$ cat src/rtl/axi_b_reorder_pkg.sv
// Shared constants, prefix-width rule and error causes for the B reorder block.
// Latency: n/a (package only).
// Backpressure: n/a (package only).
package axi_b_reorder_pkg;

    localparam int unsigned RespWidth = 2;

    // A single prefix still needs one bit so the ID layout stays uniform.
    function automatic int unsigned prewidth(input int unsigned n);
        return (n <= 1) ? 1 : $clog2(n);
    endfunction

    typedef enum logic [1:0] {
        ERR_AW_PREFIX    = 2'd0,
        ERR_B_UNEXPECTED = 2'd1,
        ERR_B_COLLISION  = 2'd2
    } err_cause_e;

    localparam int unsigned NumErrCauses = 3;

endpackage

$ cat src/rtl/axi_b_reorder_if.sv
// AW handshake plus B channel bundle between parallelizer, reorder block and controller.
// Latency: n/a (wires only).
// Backpressure: valid/ready on both AW and B.
interface axi_b_reorder_if
    import axi_b_reorder_pkg::*;
#(
    parameter int unsigned PreIdWidth = 2,
    parameter int unsigned IdWidth    = 8,
    parameter int unsigned UserWidth  = 1
);
    logic                  aw_valid;
    logic                  aw_ready;
    logic [PreIdWidth-1:0] aw_prefix;
    logic                  b_valid;
    logic                  b_ready;
    logic [IdWidth-1:0]    b_id;
    logic [RespWidth-1:0]  b_resp;
    logic [UserWidth-1:0]  b_user;

    modport master (
        output aw_valid, aw_prefix, b_ready,
        input  aw_ready, b_valid, b_id, b_resp, b_user
    );

    modport slave (
        input  aw_valid, aw_prefix, b_ready,
        output aw_ready, b_valid, b_id, b_resp, b_user
    );
endinterface

$ cat src/rtl/axi_b_reorder_slots.sv
// Per-prefix B response store: indexed write, head read, per-slot valid set/clear.
// Latency: a write is visible on the read port the cycle after the write edge.
// Backpressure: none internally; callers gate writes with chk_vld.
module axi_b_reorder_slots #(
    parameter int unsigned NumSlots   = 4,
    parameter int unsigned IdxWidth   = 2,
    parameter int unsigned EntryWidth = 11
) (
    input  logic                  clk_i,
    input  logic                  rst_i,
    input  logic                  wr_en,
    input  logic [IdxWidth-1:0]   wr_idx,
    input  logic [EntryWidth-1:0] wr_dat,
    input  logic [IdxWidth-1:0]   chk_idx,
    output logic                  chk_vld,
    input  logic                  clr_en,
    input  logic [IdxWidth-1:0]   rd_idx,
    output logic                  rd_vld,
    output logic [EntryWidth-1:0] rd_dat
);

    logic [NumSlots-1:0]   slot_vld_q;
    logic [EntryWidth-1:0] slot_dat_q [NumSlots];

    function automatic logic in_range(input logic [IdxWidth-1:0] idx);
        return 32'(idx) < NumSlots;
    endfunction

    // Prefixes beyond the slot count read as occupied so they are never accepted.
    assign chk_vld = in_range(chk_idx) ? slot_vld_q[chk_idx] : 1'b1;
    assign rd_vld  = in_range(rd_idx) & slot_vld_q[rd_idx];
    assign rd_dat  = slot_dat_q[rd_idx];

    always_ff @(posedge clk_i) begin
        if (rst_i) begin
            slot_vld_q <= '0;
        end else begin
            for (int i = 0; i < NumSlots; i++) begin
                // A capture into the slot being released wins over the clear.
                if (wr_en && (wr_idx == IdxWidth'(i))) begin
                    slot_vld_q[i] <= 1'b1;
                    slot_dat_q[i] <= wr_dat;
                end else if (clr_en && (rd_idx == IdxWidth'(i))) begin
                    slot_vld_q[i] <= 1'b0;
                end
            end
        end
    end

endmodule

$ cat src/rtl/axi_b_reorder.sv
// Caps outstanding writes at ParallelNum and returns B responses in AW issue order.
// Latency: AW is combinational pass-through; a captured B is released one cycle later at the earliest.
// Backpressure: AW stalls while full (unless the head B leaves that cycle); controller B stalls while its slot is occupied.
module axi_b_reorder
    import axi_b_reorder_pkg::*;
#(
    parameter int unsigned ParallelNum = 4,
    parameter int unsigned AxiIdWidth  = 6,
    parameter int unsigned UserWidth   = 1,
    localparam int unsigned PreIdWidth = prewidth(ParallelNum),
    localparam int unsigned IdWidth    = PreIdWidth + AxiIdWidth
) (
    input  logic             clk_i,
    input  logic             rst_i,
    axi_b_reorder_if.slave   slv,
    axi_b_reorder_if.master  mst,
    output logic             err_o
);

    typedef logic [PreIdWidth-1:0] preid_t;

    typedef struct packed {
        logic [IdWidth-1:0]   id;
        logic [RespWidth-1:0] resp;
        logic [UserWidth-1:0] user;
    } b_entry_t;

    localparam int unsigned        OccWidth   = $clog2(ParallelNum + 1);
    localparam int unsigned        EntryWidth = $bits(b_entry_t);
    localparam logic [OccWidth-1:0] OccMax    = OccWidth'(ParallelNum);
    localparam preid_t             PtrLast    = preid_t'(ParallelNum - 1);

    function automatic preid_t ptr_inc(input preid_t p);
        return (p == PtrLast) ? '0 : p + preid_t'(1);
    endfunction

    logic [OccWidth-1:0]     occ_q, occ_d;
    preid_t                  iss_ptr_q, iss_ptr_d;
    preid_t                  head_ptr_q, head_ptr_d;
    logic                    err_q, err_d;
    logic [NumErrCauses-1:0] err_cause;

    preid_t                  b_pfx;
    logic                    pfx_vld;
    logic                    head_vld;
    logic [EntryWidth-1:0]   head_dat;
    b_entry_t                head_entry;
    b_entry_t                cap_entry;
    logic                    full;
    logic                    aw_hs;
    logic                    cap_hs;
    logic                    rel_hs;

    assign b_pfx  = mst.b_id[IdWidth-1 -: PreIdWidth];
    assign rel_hs = head_vld & slv.b_ready & ~rst_i;

    // A slot freed by this cycle's release may be reissued in the same cycle.
    assign full = (occ_q == OccMax) & ~rel_hs;

    assign mst.aw_valid  = slv.aw_valid & ~full & ~rst_i;
    assign mst.aw_prefix = iss_ptr_q;
    assign slv.aw_ready  = mst.aw_ready & ~full & ~rst_i;
    assign aw_hs         = slv.aw_valid & mst.aw_ready & ~full & ~rst_i;

    assign mst.b_ready = ~pfx_vld & ~rst_i;
    assign cap_hs      = mst.b_valid & mst.b_ready;
    assign cap_entry   = '{id: mst.b_id, resp: mst.b_resp, user: mst.b_user};

    assign head_entry  = b_entry_t'(head_dat);
    assign slv.b_valid = head_vld & ~rst_i;
    assign slv.b_id    = head_entry.id;
    assign slv.b_resp  = head_entry.resp;
    assign slv.b_user  = head_entry.user;

    assign err_o = err_q & ~rst_i;

    axi_b_reorder_slots #(
        .NumSlots   (ParallelNum),
        .IdxWidth   (PreIdWidth),
        .EntryWidth (EntryWidth)
    ) i_slots (
        .clk_i   (clk_i),
        .rst_i   (rst_i),
        .wr_en   (cap_hs),
        .wr_idx  (b_pfx),
        .wr_dat  (cap_entry),
        .chk_idx (b_pfx),
        .chk_vld (pfx_vld),
        .clr_en  (rel_hs),
        .rd_idx  (head_ptr_q),
        .rd_vld  (head_vld),
        .rd_dat  (head_dat)
    );

    always_comb begin
        err_cause                   = '0;
        err_cause[ERR_AW_PREFIX]    = aw_hs & (slv.aw_prefix != iss_ptr_q);
        err_cause[ERR_B_UNEXPECTED] = cap_hs & (occ_q == '0);
        err_cause[ERR_B_COLLISION]  = cap_hs & rel_hs & (b_pfx == head_ptr_q);
    end

    always_comb begin
        occ_d      = occ_q;
        iss_ptr_d  = iss_ptr_q;
        head_ptr_d = head_ptr_q;
        err_d      = err_q | (|err_cause);

        if (aw_hs) iss_ptr_d = ptr_inc(iss_ptr_q);
        if (rel_hs) head_ptr_d = ptr_inc(head_ptr_q);

        // Releases of unexpected Bs (occ already 0) must not wrap the counter.
        case ({aw_hs, rel_hs})
            2'b10: occ_d = occ_q + OccWidth'(1);
            2'b01: if (occ_q != '0) occ_d = occ_q - OccWidth'(1);
            2'b11: if (occ_q == '0) occ_d = OccWidth'(1);
            default: ;
        endcase
    end

    always_ff @(posedge clk_i) begin
        if (rst_i) begin
            occ_q      <= '0;
            iss_ptr_q  <= '0;
            head_ptr_q <= '0;
            err_q      <= 1'b0;
        end else begin
            occ_q      <= occ_d;
            iss_ptr_q  <= iss_ptr_d;
            head_ptr_q <= head_ptr_d;
            err_q      <= err_d;
        end
    end

    a_err_sticky: assert property (@(posedge clk_i) disable iff (rst_i) (|err_cause) |=> err_q);
    a_occ_range:  assert property (@(posedge clk_i) disable iff (rst_i) occ_q <= OccMax);
    a_head_range: assert property (@(posedge clk_i) disable iff (rst_i) head_ptr_q <= PtrLast);

endmodule

$ cat src/flat_wrapper.sv
// flat-port wrapper written by rule: the top's interface ports become plain ports
module axi_b_reorder_flat import axi_b_reorder_pkg::*;
#(
    parameter int unsigned ParallelNum = 4,
    parameter int unsigned AxiIdWidth  = 6,
    parameter int unsigned UserWidth   = 1,
    localparam int unsigned PreIdWidth = prewidth(ParallelNum),
    localparam int unsigned IdWidth    = PreIdWidth + AxiIdWidth
)
  (clk_i, rst_i, err_o, slv_aw_valid, slv_aw_prefix, slv_b_ready, slv_aw_ready, slv_b_valid, slv_b_id, slv_b_resp, slv_b_user, mst_aw_valid, mst_aw_prefix, mst_b_ready, mst_aw_ready, mst_b_valid, mst_b_id, mst_b_resp, mst_b_user);
  axi_b_reorder_if #(.PreIdWidth((prewidth(ParallelNum))), .IdWidth(((prewidth(ParallelNum)) + AxiIdWidth)), .UserWidth(UserWidth)) slv_i ();
  axi_b_reorder_if #(.PreIdWidth((prewidth(ParallelNum))), .IdWidth(((prewidth(ParallelNum)) + AxiIdWidth)), .UserWidth(UserWidth)) mst_i ();
  input  logic clk_i;
  input  logic rst_i;
  output logic err_o;
  input wire logic [$bits(slv_i.aw_valid)-1:0] slv_aw_valid;
  input wire logic [$bits(slv_i.aw_prefix)-1:0] slv_aw_prefix;
  input wire logic [$bits(slv_i.b_ready)-1:0] slv_b_ready;
  output wire logic [$bits(slv_i.aw_ready)-1:0] slv_aw_ready;
  output wire logic [$bits(slv_i.b_valid)-1:0] slv_b_valid;
  output wire logic [$bits(slv_i.b_id)-1:0] slv_b_id;
  output wire logic [$bits(slv_i.b_resp)-1:0] slv_b_resp;
  output wire logic [$bits(slv_i.b_user)-1:0] slv_b_user;
  output wire logic [$bits(mst_i.aw_valid)-1:0] mst_aw_valid;
  output wire logic [$bits(mst_i.aw_prefix)-1:0] mst_aw_prefix;
  output wire logic [$bits(mst_i.b_ready)-1:0] mst_b_ready;
  input wire logic [$bits(mst_i.aw_ready)-1:0] mst_aw_ready;
  input wire logic [$bits(mst_i.b_valid)-1:0] mst_b_valid;
  input wire logic [$bits(mst_i.b_id)-1:0] mst_b_id;
  input wire logic [$bits(mst_i.b_resp)-1:0] mst_b_resp;
  input wire logic [$bits(mst_i.b_user)-1:0] mst_b_user;
  assign slv_i.aw_valid = slv_aw_valid;
  assign slv_i.aw_prefix = slv_aw_prefix;
  assign slv_i.b_ready = slv_b_ready;
  assign slv_aw_ready = slv_i.aw_ready;
  assign slv_b_valid = slv_i.b_valid;
  assign slv_b_id = slv_i.b_id;
  assign slv_b_resp = slv_i.b_resp;
  assign slv_b_user = slv_i.b_user;
  assign mst_aw_valid = mst_i.aw_valid;
  assign mst_aw_prefix = mst_i.aw_prefix;
  assign mst_b_ready = mst_i.b_ready;
  assign mst_i.aw_ready = mst_aw_ready;
  assign mst_i.b_valid = mst_b_valid;
  assign mst_i.b_id = mst_b_id;
  assign mst_i.b_resp = mst_b_resp;
  assign mst_i.b_user = mst_b_user;
  axi_b_reorder #(.ParallelNum(ParallelNum), .AxiIdWidth(AxiIdWidth), .UserWidth(UserWidth)) u_core (.clk_i(clk_i), .rst_i(rst_i), .slv(slv_i), .mst(mst_i), .err_o(err_o));
endmodule
$ cat config.mk
export PLATFORM = ihp-sg13g2
export DESIGN_NAME = axi_b_reorder_flat
export DESIGN_NICKNAME = d
export VERILOG_FILES = /design/src/rtl/axi_b_reorder_pkg.sv /design/src/rtl/axi_b_reorder_if.sv /design/src/rtl/axi_b_reorder_slots.sv /design/src/rtl/axi_b_reorder.sv /design/src/flat_wrapper.sv
export SDC_FILE = /design/constraint.sdc
export NUM_CORES = 1
export LEC_CHECK = 0
export BUFFER_PORTS_ARGS = -buffer_cell sg13g2_buf_2
export CAP_MARGIN = 20
export CELL_PAD_IN_SITES_DETAIL_PLACEMENT = 1
export CELL_PAD_IN_SITES_GLOBAL_PLACEMENT = 1
export CORE_MARGIN = 24
export CORE_UTILIZATION = 44
export CTS_BUF_LIST = sg13g2_buf_4 sg13g2_buf_8 sg13g2_buf_16
export CTS_CLUSTER_DIAMETER = 150
export DETAILED_ROUTE_END_ITERATION = 8
export HOLD_SLACK_MARGIN = 0.02
export PLACE_DENSITY_LB_ADDON = 0.15
export SLEW_MARGIN = 10
export SYNTH_ARGS = -nofsm -noshare
export SYNTH_HDL_FRONTEND = slang
export SYNTH_HIERARCHICAL = 1
export SYNTH_SLANG_ARGS = --single-unit
$ cat constraint.sdc
create_clock -name clk_i -period 1.39 [get_ports clk_i]
set_input_delay 0.0695 -clock clk_i [delete_from_list [all_inputs] [get_ports clk_i]]
set_output_delay 0.0695 -clock clk_i [all_outputs]
set_load 0.02 [all_outputs]
==> flow_summary.toml, run 1 <==
[global_routing]
grt_pass1_vias = 2039
grt_usage_pct = 5.155
grt.overflow.total = 0
grt_max_degree = 9
antenna_found_initial = 0
grt_pass1_wl_um = 13760

[sta]
final_max_slew_viol_count = 0
hold_violations = 0
worst_slew_pin_slew_ns = 0.2561
max_freq_mhz = 765.1
period_share_pct = 94.04
skew_ns = 0.005836
fin_setup_tns_ns = 0
slew_headroom_pct = 89.79
fin_crit_ns = 1.307
setup_viol = 0
drv_fanout = 0

[pwr]
pwr-share-seq_pct = 71.7
power.density_mw_per_mm2 = 625.0
vdd.ir_drop.worst_v = 0.003575
switching_share_pct = 16.99
comb_power_share_pct = 13.1
p_leak_nw = 302.6
switching_power_w = 0.0006361
p_int_w = 0.003107
p_clk_share_pct = 15.2
total_power_w = 0.003744

[drt]
wire_per_inst_um = 26.98
drtIter0Drc = 79
vias = 1804
drcViolationCount = 0
totalWireLength_um = 8686
drt_first_pass_iters = 4
ant_nets = 0
via_per_inst = 5.602

[cts]
root_buffer = "buf_4"
numCtsBuffers = 9
cts_tree = "done"
clock-sinks = 56
cts.path.max_buffers = 2
htreeDepth = 3
clk_pin_slew_ns = 0.05
hold_buffers = 0
clock_latency_ns = 0.23

[cells_and_area]
diodes = 0
fin_nets = 343
syn_to_final_growth_pct = 20.17
final_cell_mix = "dfrbpq_1 (56), tiehi (56), mux2_1 (45)"
drive_gt1_share_pct = 18.94

[critical_path]
cp-start-kind = "flip-flop"
worstPathMaxFanout = 8
endpoint_kind = "flip-flop"
crit_slowest_cell = "mux4_1"
reg2reg_to = "u_core/i_slots/slot_dat_q[1][2]"
cp.required_ns = 1.50
r2r_slack_ns = 0.08
arrival_ns = 1.42
critPathKind = "flip-flop to flip-flop"
cp_cell_sequence = "mux4_1, nor2_2, and2_2, nand2b_2, nor3_2, buf_8, mux2_1"
reg2reg_from = "u_core/i_slots/slot_vld_q[3]"
max_stage_delay_ns = 0.21
r2r_cells = 7

[yosys]
yosys.area_share.simple_pct = 10.99
ys_warn_count = 5
synthXorXnorAreaFrac_pct = 1.747
ys_seq_area_share_pct = 55.04
synth-seq-cells = 56
syn_area_per_cell_um2 = 24.31
netlist_area_mm2 = 0.004984
synth_compound_area_share_pct = 2.803
synth_cell_type_count = 32
synth_mux_area_share_pct = 26.32
synth_comb_area_leader = "multiplexers"
synth_cells = 205

[outcome]
status = "complete, no violations"

[placed_design]
dp_hpwl_um = 6769
port-buffer-count = 36
globalplace.congestion = 0.4826

[floorplanning]
die_y_um = 154.4
io_pins = 37
core_mm2 = 0.01083
taps = 0
die-area_mm2 = 0.02385
fp.dieW_um = 154.4
rows = 27
initial_utilization_pct = 46.04

[hold_path]
hold_start = "mst_b_user"
hold_end = "u_core/i_slots/slot_dat_q[2][0]"
hold_class = "input pin to flip-flop"
min_path_cells = 2

[run]
maxCapViolCount = 0
## sequential cells by signal, indices dropped and copies added, names as in the netlist
signal	flops
u_core/err_q	1
u_core/mst.aw_prefix	2
u_core/i_slots/slot_vld_q	4
u_core/i_slots/slot_dat_q	44
u_core/occ_q	3
u_core/head_ptr_q	2
## cell type report
cell class	count	area, µm²
flip-flops and latches	56	2743
clock buffers	9	130.6
tie cells	56	406.4
multi-input cells	131	2092
repair buffers	64	584.2
inverters	6	32.66
fillers	688	4837
## power by group through the flow
| stage | Combinational [W] | Clock (W) | Sequential (W) |
|---|---|---|---|
| after floorplan | 0.000346 | 0 | 0.00267 |
| after global placement | 0.000481 | 0 | 0.00271 |
| after detailed placement | 0.000491 | 0 | 0.00272 |
| after CTS | 0.000495 | 0.000593 | 0.00269 |
| after global routing | 0.000539 | 0.000657 | 0.00271 |
| final | 0.000490 | 0.000569 | 0.00268 |
## worst max-delay path, delay by kind of cell (launching register included)
| family | cells | cell delay [ns] |
|---|---|---|
| mux | 2 | 0.37 |
| flops | 1 | 0.20 |
| buf+inv | 1 | 0.14 |
| simple gates | 4 | 0.47 |
## cell usage after synthesis, drive strengths merged
| library cell | n | area share, % |
|---|---|---|
| a21o | 2 | 0.51 |
| a21oi | 8 | 1.6 |
| and2 | 6 | 1.1 |
| and3 | 1 | 0.25 |
| buf | 10 | 2.1 |
| dfrbpq | 56 | 55 |
| inv | 6 | 0.66 |
| mux2 | 45 | 16 |
| mux4 | 13 | 9.9 |
| nand2 | 3 | 0.58 |
| nand2b | 5 | 1.0 |
| nand3 | 7 | 1.3 |
| nand3b | 6 | 1.5 |
| nand4 | 1 | 0.22 |
| nor2 | 7 | 1.0 |
| nor2b | 3 | 0.55 |
| nor3 | 8 | 1.9 |
| nor4 | 2 | 0.44 |
| o21ai | 4 | 0.73 |
| or3 | 2 | 0.55 |
| or4 | 2 | 0.58 |
| tiehi | 2 | 0.29 |
| xnor2 | 2 | 0.58 |
| xor2 | 4 | 1.2 |
## cell families (layout without fill, tap and decap cells)
| logic type | after synthesis | count (layout) |
|---|---|---|
| mux | 58 | 58 |
| compound gates | 14 | 14 |
| simple gates | 53 | 53 |
| other cells | 2 | 56 |
| flops | 56 | 56 |
| xor+xnor | 6 | 6 |
| buf+inv | 16 | 79 |
## how the worst max path moves through the flow
stage,start,end,cells after the start
after floorplan,u_core/i_slots/slot_vld_q[3],u_core/i_slots/slot_dat_q[3][1],7
after global placement,mst_b_id[7],u_core/i_slots/slot_dat_q[2][9],8
after detailed placement,mst_b_id[7],u_core/i_slots/slot_dat_q[2][1],8
after CTS,u_core/head_ptr_q[0],slv_b_id[6],3
after global routing,u_core/i_slots/slot_vld_q[1],u_core/i_slots/slot_dat_q[1][2],7
final,u_core/i_slots/slot_vld_q[3],u_core/i_slots/slot_dat_q[1][2],7
## stage by stage
step	setup slack [ns]	util, %	std cells	hold WS, ns	instance area [µm²]
3_5_place_dp	0.04607	53.21	307	0.2912	5761
4_1_cts	0.01765	54.42	316	0.04218	5891
5_1_grt	-0.01240	55.32	322	0.02806	5989
2_1_floorplan	0.04727	-	259	0.1986	5376
6_report	0.08290	55.32	322	0.05109	5989
3_3_place_gp	0.1082	53.21	307	0.2891	5761
## per-layer routing
layer / routed length, µm / global-route usage (%) / up-vias
Metal1: - / - / 979
Metal2: 4688 / 12.52 / 819
Metal3: 3980 / 8.527 / 6
Metal4: 18 / 0 / 0
Metal5: 0 / 0 / -
## timing repair
item	in CTS	in global routing
gates resized for setup	0	11
setup endpoints to repair	0	51
setup buffers	0	6
(Power assumes the default switching activity.)
==> run 2, diff against run 1 <==
--- a/config.mk
+++ b/config.mk
@@ -5,12 +5,13 @@
 export SDC_FILE = /design/constraint.sdc
 export NUM_CORES = 1
 export LEC_CHECK = 0
+export ABC_AREA = 1
 export BUFFER_PORTS_ARGS = -buffer_cell sg13g2_buf_2
 export CAP_MARGIN = 20
 export CELL_PAD_IN_SITES_DETAIL_PLACEMENT = 1
 export CELL_PAD_IN_SITES_GLOBAL_PLACEMENT = 1
 export CORE_MARGIN = 24
-export CORE_UTILIZATION = 44
+export CORE_UTILIZATION = 41
 export CTS_BUF_LIST = sg13g2_buf_4 sg13g2_buf_8 sg13g2_buf_16
 export CTS_CLUSTER_DIAMETER = 150
 export DETAILED_ROUTE_END_ITERATION = 8
==> run 2 against run 1 <==
  * The run now ends with negative setup slack unresolved
  * Via count up 64%
  * Maximum frequency down 14%
  * Die area up 16%
  * Sequential power about the same
  * Combinational power up 19%
  * Worst setup slack worse by 0.21 ns
  * Critical path type unchanged
  * Largest cell class unchanged
  * Largest power group unchanged
==> flow_summary.toml, run 2 <==
[pwr]
p_clk_share_pct = 16.3
switching_power_w = 0.0007583
power.density_mw_per_mm2 = 540.0
vdd.ir_drop.worst_v = 0.006147
p_leak_nw = 360.3
switching_share_pct = 19.67
p_int_w = 0.003097
comb_power_share_pct = 15.1
pwr-share-seq_pct = 68.6

[outcome]
violations = "negative setup slack"
status = "finished with violations"

[global_routing]
grt.overflow.total = 0
grt_max_degree = 9
grt_pass1_vias = 3072
grt_usage_pct = 6.458
grt_pass1_wl_um = 20700
antenna_found_initial = 0

[drt]
via_per_inst = 5.173
vias = 2964
drtIter0Drc = 140
drcViolationCount = 0
wl_metal2_um = 7791
ant_nets = 0
wl_metal4_um = 396
wire_per_inst_um = 23.66
totalWireLength_um = 13560
dr_wl_metal3_um = 5368
drt_first_pass_iters = 4

[sta]
slew_headroom_pct = 90.93
hold_violations = 0
worst_slew_pin_slew_ns = 0.2274
holdWs_ns = 0.02795
fin_crit_ns = 1.519
setup_viol = 4
skew_ns = 0.005802
period_share_pct = 109.3
fin_setup_tns_ns = -0.3413
setup_slack_ns = -0.1288
final_max_slew_viol_count = 0
max_freq_mhz = 658.4
rsz0062_at_grt = "true"
drv_fanout = 0

[critical_path]
cp.required_ns = 1.51
worstPathMaxFanout = 5
critPathKind = "flip-flop to flip-flop"
cp-start-kind = "flip-flop"
endpoint_kind = "flip-flop"
arrival_ns = 1.64

[cells_and_area]
top_regs = "u_core/i_slots/slot_dat_q: 44 flops, u_core/i_slots/slot_vld_q: 4 flops, u_core/occ_q: 3 flops"
final_common_cell = "nand2_1"
diodes = 0
largest-register = "u_core/i_slots/slot_dat_q"
final_area_mm2 = 0.007140
final_cell_mix = "nand2_1 (126), tiehi (56), dfrbpq_1 (53)"
fin_nets = 588
largest_register_ffs = 44
syn_to_final_growth_pct = 23.98
fin_util_pct = 53.32
drive_gt1_share_pct = 19.72

[yosys]
ys_seq_area_share_pct = 47.64
ys_warn_count = 5
synthTopCellsByCount = "nand2_1 (132), dfrbpq_1 (56), nor2b_1 (42), nor2_1 (41), nand3_1 (40)"
syn_area_per_cell_um2 = 13.81
synth_cell_type_count = 26
synth.largest_area_cell = "dfrbpq_1"
synth_cells = 417
synth-seq-cells = 56
synth_most_common_cell = "nand2_1"
synthFlopType = "dfrbpq_1"
yosys-top-cells-area = "dfrbpq_1 (48%), nand2_1 (17%), nor2b_1 (6.6%)"
netlist_area_mm2 = 0.005759
synth_top_area_share_pct = 47.64

[floorplanning]
taps = 0
fp.dieW_um = 166.5
rows = 30
io_pins = 37
core_mm2 = 0.01339
die_y_um = 166.5
initial_utilization_pct = 43.01
die-area_mm2 = 0.02773

[cts]
htreeDepth = 3
cts.path.max_buffers = 2
clock_latency_ns = 0.24
cts_tree = "done"
clock-sinks = 56
clk_pin_slew_ns = 0.06
numCtsBuffers = 9
root_buffer = "buf_4"

[placed_design]
port-buffer-count = 36
placed_area_mm2 = 0.006590
globalplace.congestion = 0.4809
dp_hpwl_um = 9944
place_ws_ns = -0.06431

[run]
maxCapViolCount = 0

[hold_path]
hold_class = "input pin to flip-flop"
==> run 2: cell count changes after synthesis, moves of 13 or more <==
| cell | change |
|---|---|
| nor2b_1 | +39 |
| nor2_1 | +34 |
| nand3_1 | +33 |
| inv_1 | +23 |
| nand2_1 | +131 |
| mux2_1 | -45 |
| nor3_1 | +14 |
| mux4_1 | -13 |
==> run 2: final cells by class <==
type                       count  area (µm²)
fill                         991        6251
sequential                    56        2749
multi-input combinational    311        2662
timing repair buffer         104       961.6
tie                           56       406.4
inverter                      31       197.8
clock buffer                   9       130.6
clock inverter                 6       32.66
==> run 2: final timing paths <==
kind	start	to	slack, ns	depth (start not counted)
worst max-delay path	u_core/head_ptr_q[0]	u_core/occ_q[1]	-0.13	14
worst min-delay path	mst_b_id[3]	u_core/i_slots/slot_dat_q[3][6]	0.03	3
worst max register to register	u_core/head_ptr_q[0]	u_core/occ_q[1]	-0.13	14
worst min register to register	u_core/i_slots/slot_dat_q[2][0]	u_core/i_slots/slot_dat_q[2][0]	0.29	2
==> run 2: through the flow <==
| stage | instances | power (W) |
|---|---|---|
| after global routing | 573 | 0.004036 |
| after detailed placement | 532 | 0.003237 |
| after floorplan | 471 | 0.003053 |
| after CTS | 566 | 0.003870 |
| after global placement | 532 | 0.003217 |
| final | 573 | 0.003856 |
==> run 2: cell families (layout without fill, tap and decap cells) <==
logic type	after synthesis	count (layout)	share of synthesized area [%]
and+or+nand+nor	291	291	40.89
buffers and inverters	48	150	7.309
AOI/OAI and AO/OA	14	14	2.394
DFF	56	56	47.64
xor gates and xnor gates	6	6	1.512
other	2	56	0.2520
==> run 2: critical path, stage by stage (launching register included) <==
cell and delay, ns:
dfrbpq_2 0.22, inv_2 0.06, nand2_2 0.07, nor2_2 0.08
nor2_2 0.05, nand2_2 0.05, nand3_1 0.13, buf_2 0.15
inv_4 0.04, nand2_2 0.07, nor2_2 0.10, inv_2 0.05
nand3_1 0.06, nand4_1 0.16, a21oi_1 0.10
==> run 2: power by group through the flow <==
stage	Clock, W	Combinational [W]	Sequential, W
final	0.000628	0.000582	0.00265
after global routing	0.000712	0.000659	0.00266
after CTS	0.000652	0.000575	0.00264
after detailed placement	0	0.000560	0.00268
after global placement	0	0.000545	0.00267
after floorplan	0	0.000400	0.00265
==> run 2: metal layers <==
| layer | vias up | part of all wire [%] | GRT usage, % |
|---|---|---|---|
| Metal5 | - | 0 | 0 |
| Metal4 | 0 | 2.9 | 0 |
| Metal3 | 55 | 40 | 9.596 |
| Metal2 | 1313 | 57 | 17.09 |
| Metal1 | 1596 | - | - |
==> run 2: what timing repair did <==
action	4_1_cts	5_1_grt
hold buffers	4	0
resized for setup	9	32
endpoints found under the setup margin	15	70
hold endpoints to repair	8	0
cloned	0	0
pin swaps	9	9
setup buffers	15	11
==> run 3, diff against run 2 <==
--- a/config.mk
+++ b/config.mk
@@ -11,7 +11,7 @@
 export CELL_PAD_IN_SITES_DETAIL_PLACEMENT = 1
 export CELL_PAD_IN_SITES_GLOBAL_PLACEMENT = 1
 export CORE_MARGIN = 24
-export CORE_UTILIZATION = 41
+export CORE_UTILIZATION = 40
 export CTS_BUF_LIST = sg13g2_buf_4 sg13g2_buf_8 sg13g2_buf_16
 export CTS_CLUSTER_DIAMETER = 150
 export DETAILED_ROUTE_END_ITERATION = 8
@@ -20,5 +20,4 @@
 export SLEW_MARGIN = 10
 export SYNTH_ARGS = -nofsm -noshare
 export SYNTH_HDL_FRONTEND = slang
-export SYNTH_HIERARCHICAL = 1
 export SYNTH_SLANG_ARGS = --single-unit
==> run 3 against run 2 <==
  * The flow finishes with violations (max-fanout violations, negative setup slack)
  * Count of clock-buffer cells in the layout up 8
  * Register-to-register slack better by 0.08 ns
  * Critical path depth up 3
  * Non-clock buffer count down 8
  * Sequential cell count up 2
  * Highest routed layer unchanged
  * Sequential share of layout area up 1.0 points
  * Critical path type unchanged
  * Largest power group unchanged
  * Synthesized cell count down 21%
  * Largest cell class unchanged
  * Design area up 0.91%
==> flow_summary.toml, run 3 <==
[global_routing]
grt_usage_pct = 5.869
grt_pass1_vias = 2728
grt_pass1_wl_um = 17160
antenna_found_initial = 0
grt.overflow.total = 0
grt_max_degree = 17

[placed_design]
dp.cells = 433
globalplace.congestion = 0.5136
placed_area_mm2 = 0.005931
port-buffer-count = 36
dp_hpwl_um = 7940

[floorplanning]
taps = 0
die_y_um = 160.9
rows = 29
fp.dieW_um = 160.9
initial_utilization_pct = 41.26
io_pins = 37
core_mm2 = 0.01237
die-area_mm2 = 0.02590

[cells_and_area]
final_area_mm2 = 0.007205
top_regs = "u_core.i_slots.slot_dat_q: 44 flops, u_core.i_slots.slot_vld_q: 4 flops, u_core.occ_q: 3 flops"
diodes = 0
drive_gt1_share_pct = 18.59
largest-register = "u_core.i_slots.slot_dat_q"
syn_to_final_growth_pct = 41.22
fin_cells = 495
final_cell_mix = "nand2_1 (73), tiehi (58), dfrbpq_1 (55)"
fill_cells = 845
largest_register_ffs = 44
fin_nets = 501
fin_util_pct = 58.27
final_common_cell = "nand2_1"

[yosys]
synth-seq-cells = 58
syn_area_per_cell_um2 = 15.56
netlist_area_mm2 = 0.005102
synthTopCellsByCount = "nand2_1 (76), dfrbpq_1 (58), o21ai_1 (44), a21oi_1 (35), inv_1 (26)"
synthFlopType = "dfrbpq_1"
synth.largest_area_cell = "dfrbpq_1"
synth_cells = 328
synth_most_common_cell = "nand2_1"
ys_seq_area_share_pct = 55.69
synth_cell_type_count = 27
synth_top_area_share_pct = 55.69
yosys-top-cells-area = "dfrbpq_1 (56%), nand2_1 (11%), o21ai_1 (7.8%)"
ys_warn_count = 1

[sta]
holdWs_ns = 0.07678
period_share_pct = 103.6
slew_headroom_pct = 86.91
setup_viol = 4
skew_ns = 0.005011
fin_crit_ns = 1.439
fin_setup_tns_ns = -0.1746
rsz0062_at_grt = "true"
drv_fanout = 1
worst_slew_pin_slew_ns = 0.3281
setup_slack_ns = -0.04950
hold_violations = 0
final_max_slew_viol_count = 0
max_freq_mhz = 694.7

[cts]
numCtsBuffers = 17
clk_pin_slew_ns = 0.03
clock_latency_ns = 0.46
cts_tree = "done"
cts.path.max_buffers = 2
htreeDepth = 4
root_buffer = "buf_4"
clock-sinks = 58

[drt]
via_per_inst = 5.127
ant_nets = 0
drcViolationCount = 0
drt_first_pass_iters = 4
wl_metal2_um = 5994
wire_per_inst_um = 21.48
wl_metal4_um = 161
dr_wl_metal3_um = 4475
totalWireLength_um = 10630
drtIter0Drc = 128
vias = 2538

[critical_path]
cp-start-kind = "flip-flop"
critPathKind = "flip-flop to flip-flop"
cp.required_ns = 1.72
arrival_ns = 1.77
worstPathMaxFanout = 6
endpoint_kind = "flip-flop"

[hold_path]
hold_class = "input pin to flip-flop"

[run]
maxCapViolCount = 0

[pwr]
vdd.ir_drop.worst_v = 0.009506
p_leak_nw = 322.2
power.density_mw_per_mm2 = 756.2

[outcome]
status = "finished with violations"
violations = "max-fanout violations, negative setup slack"
[run 3: through the flow]
step	power (W)	setup slack [ns]
finish	0.005449	-0.04950
global route	0.005665	-0.1833
CTS	0.005497	-0.02461
detailed placement	0.002984	-0.1379
global placement	0.002964	-0.01474
floorplan	0.002837	0.02833
[run 3: layout make-up]
| type | count | area [µm²] | area share [%] |
|---|---|---|---|
| tie cells | 58 | 420.9 | 5.842 |
| clock buffers | 17 | 740.3 | 10.27 |
| clock inverters | 15 | 81.65 | 1.133 |
| repair buffers | 96 | 979.8 | 13.60 |
| multi-input cells | 221 | 1949 | 27.05 |
| flip-flops and latches | 58 | 2847 | 39.51 |
| inverters | 30 | 186.9 | 2.594 |
[run 3: what timing repair did]
action	4_1_cts	5_1_grt
resized for setup	6	13
hold buffers	18	0
cloned	0	0
setup buffers	5	7
pin swaps	4	3
hold endpoints to repair	43	0
setup endpoints to repair	17	35
[run 3: power breakdown]
group          switching (W)  internal, W  total, W
Sequential         0.0000779      0.00253   0.00260
Combinational       0.000217     0.000177  0.000394
Clock               0.000662      0.00179   0.00245
[run 3: logic make-up after synthesis]
logic type,Yosys count,synth area share (%)
compound gates,93,17.21
xor+xnor,3,0.8536
buf+inv,48,6.188
flops,58,55.69
other cells,1,0.1423
simple gates,125,19.92
[run 3: critical path: stages, from the launching register on]
cell and delay, ns:
dfrbpq_2 0.24, nand2_2 0.08, nor2b_2 0.06, nor2_2 0.04, nand2_2 0.03, nand3_1 0.13
nand2_2 0.07, nand3_1 0.08, buf_4 0.10, nand2_2 0.04, nor2_2 0.06, inv_2 0.04
o21ai_1 0.04, nand2_1 0.06, nand2_1 0.06, nand2_1 0.04, nand3_1 0.07, a21oi_1 0.07
[run 3: worst paths after layout]
path / from / end / slack, ns / cells after the start
max: u_core.head_ptr_q[1] / u_core.occ_q[2] / -0.05 / 17
max reg2reg: u_core.head_ptr_q[1] / u_core.occ_q[2] / -0.05 / 17
min reg2reg: u_core.i_slots.slot_dat_q[0][9] / u_core.i_slots.slot_dat_q[0][9] / 0.27 / 1
min: slv_b_ready / u_core.head_ptr_q[0] / 0.08 / 6
[run 3: routing by layer]
layer   share of wire, %  GRT usage [%]
Metal2                56          15.20
Metal3                42          8.878
Metal4               1.5         0.1216
Metal5                 0              0
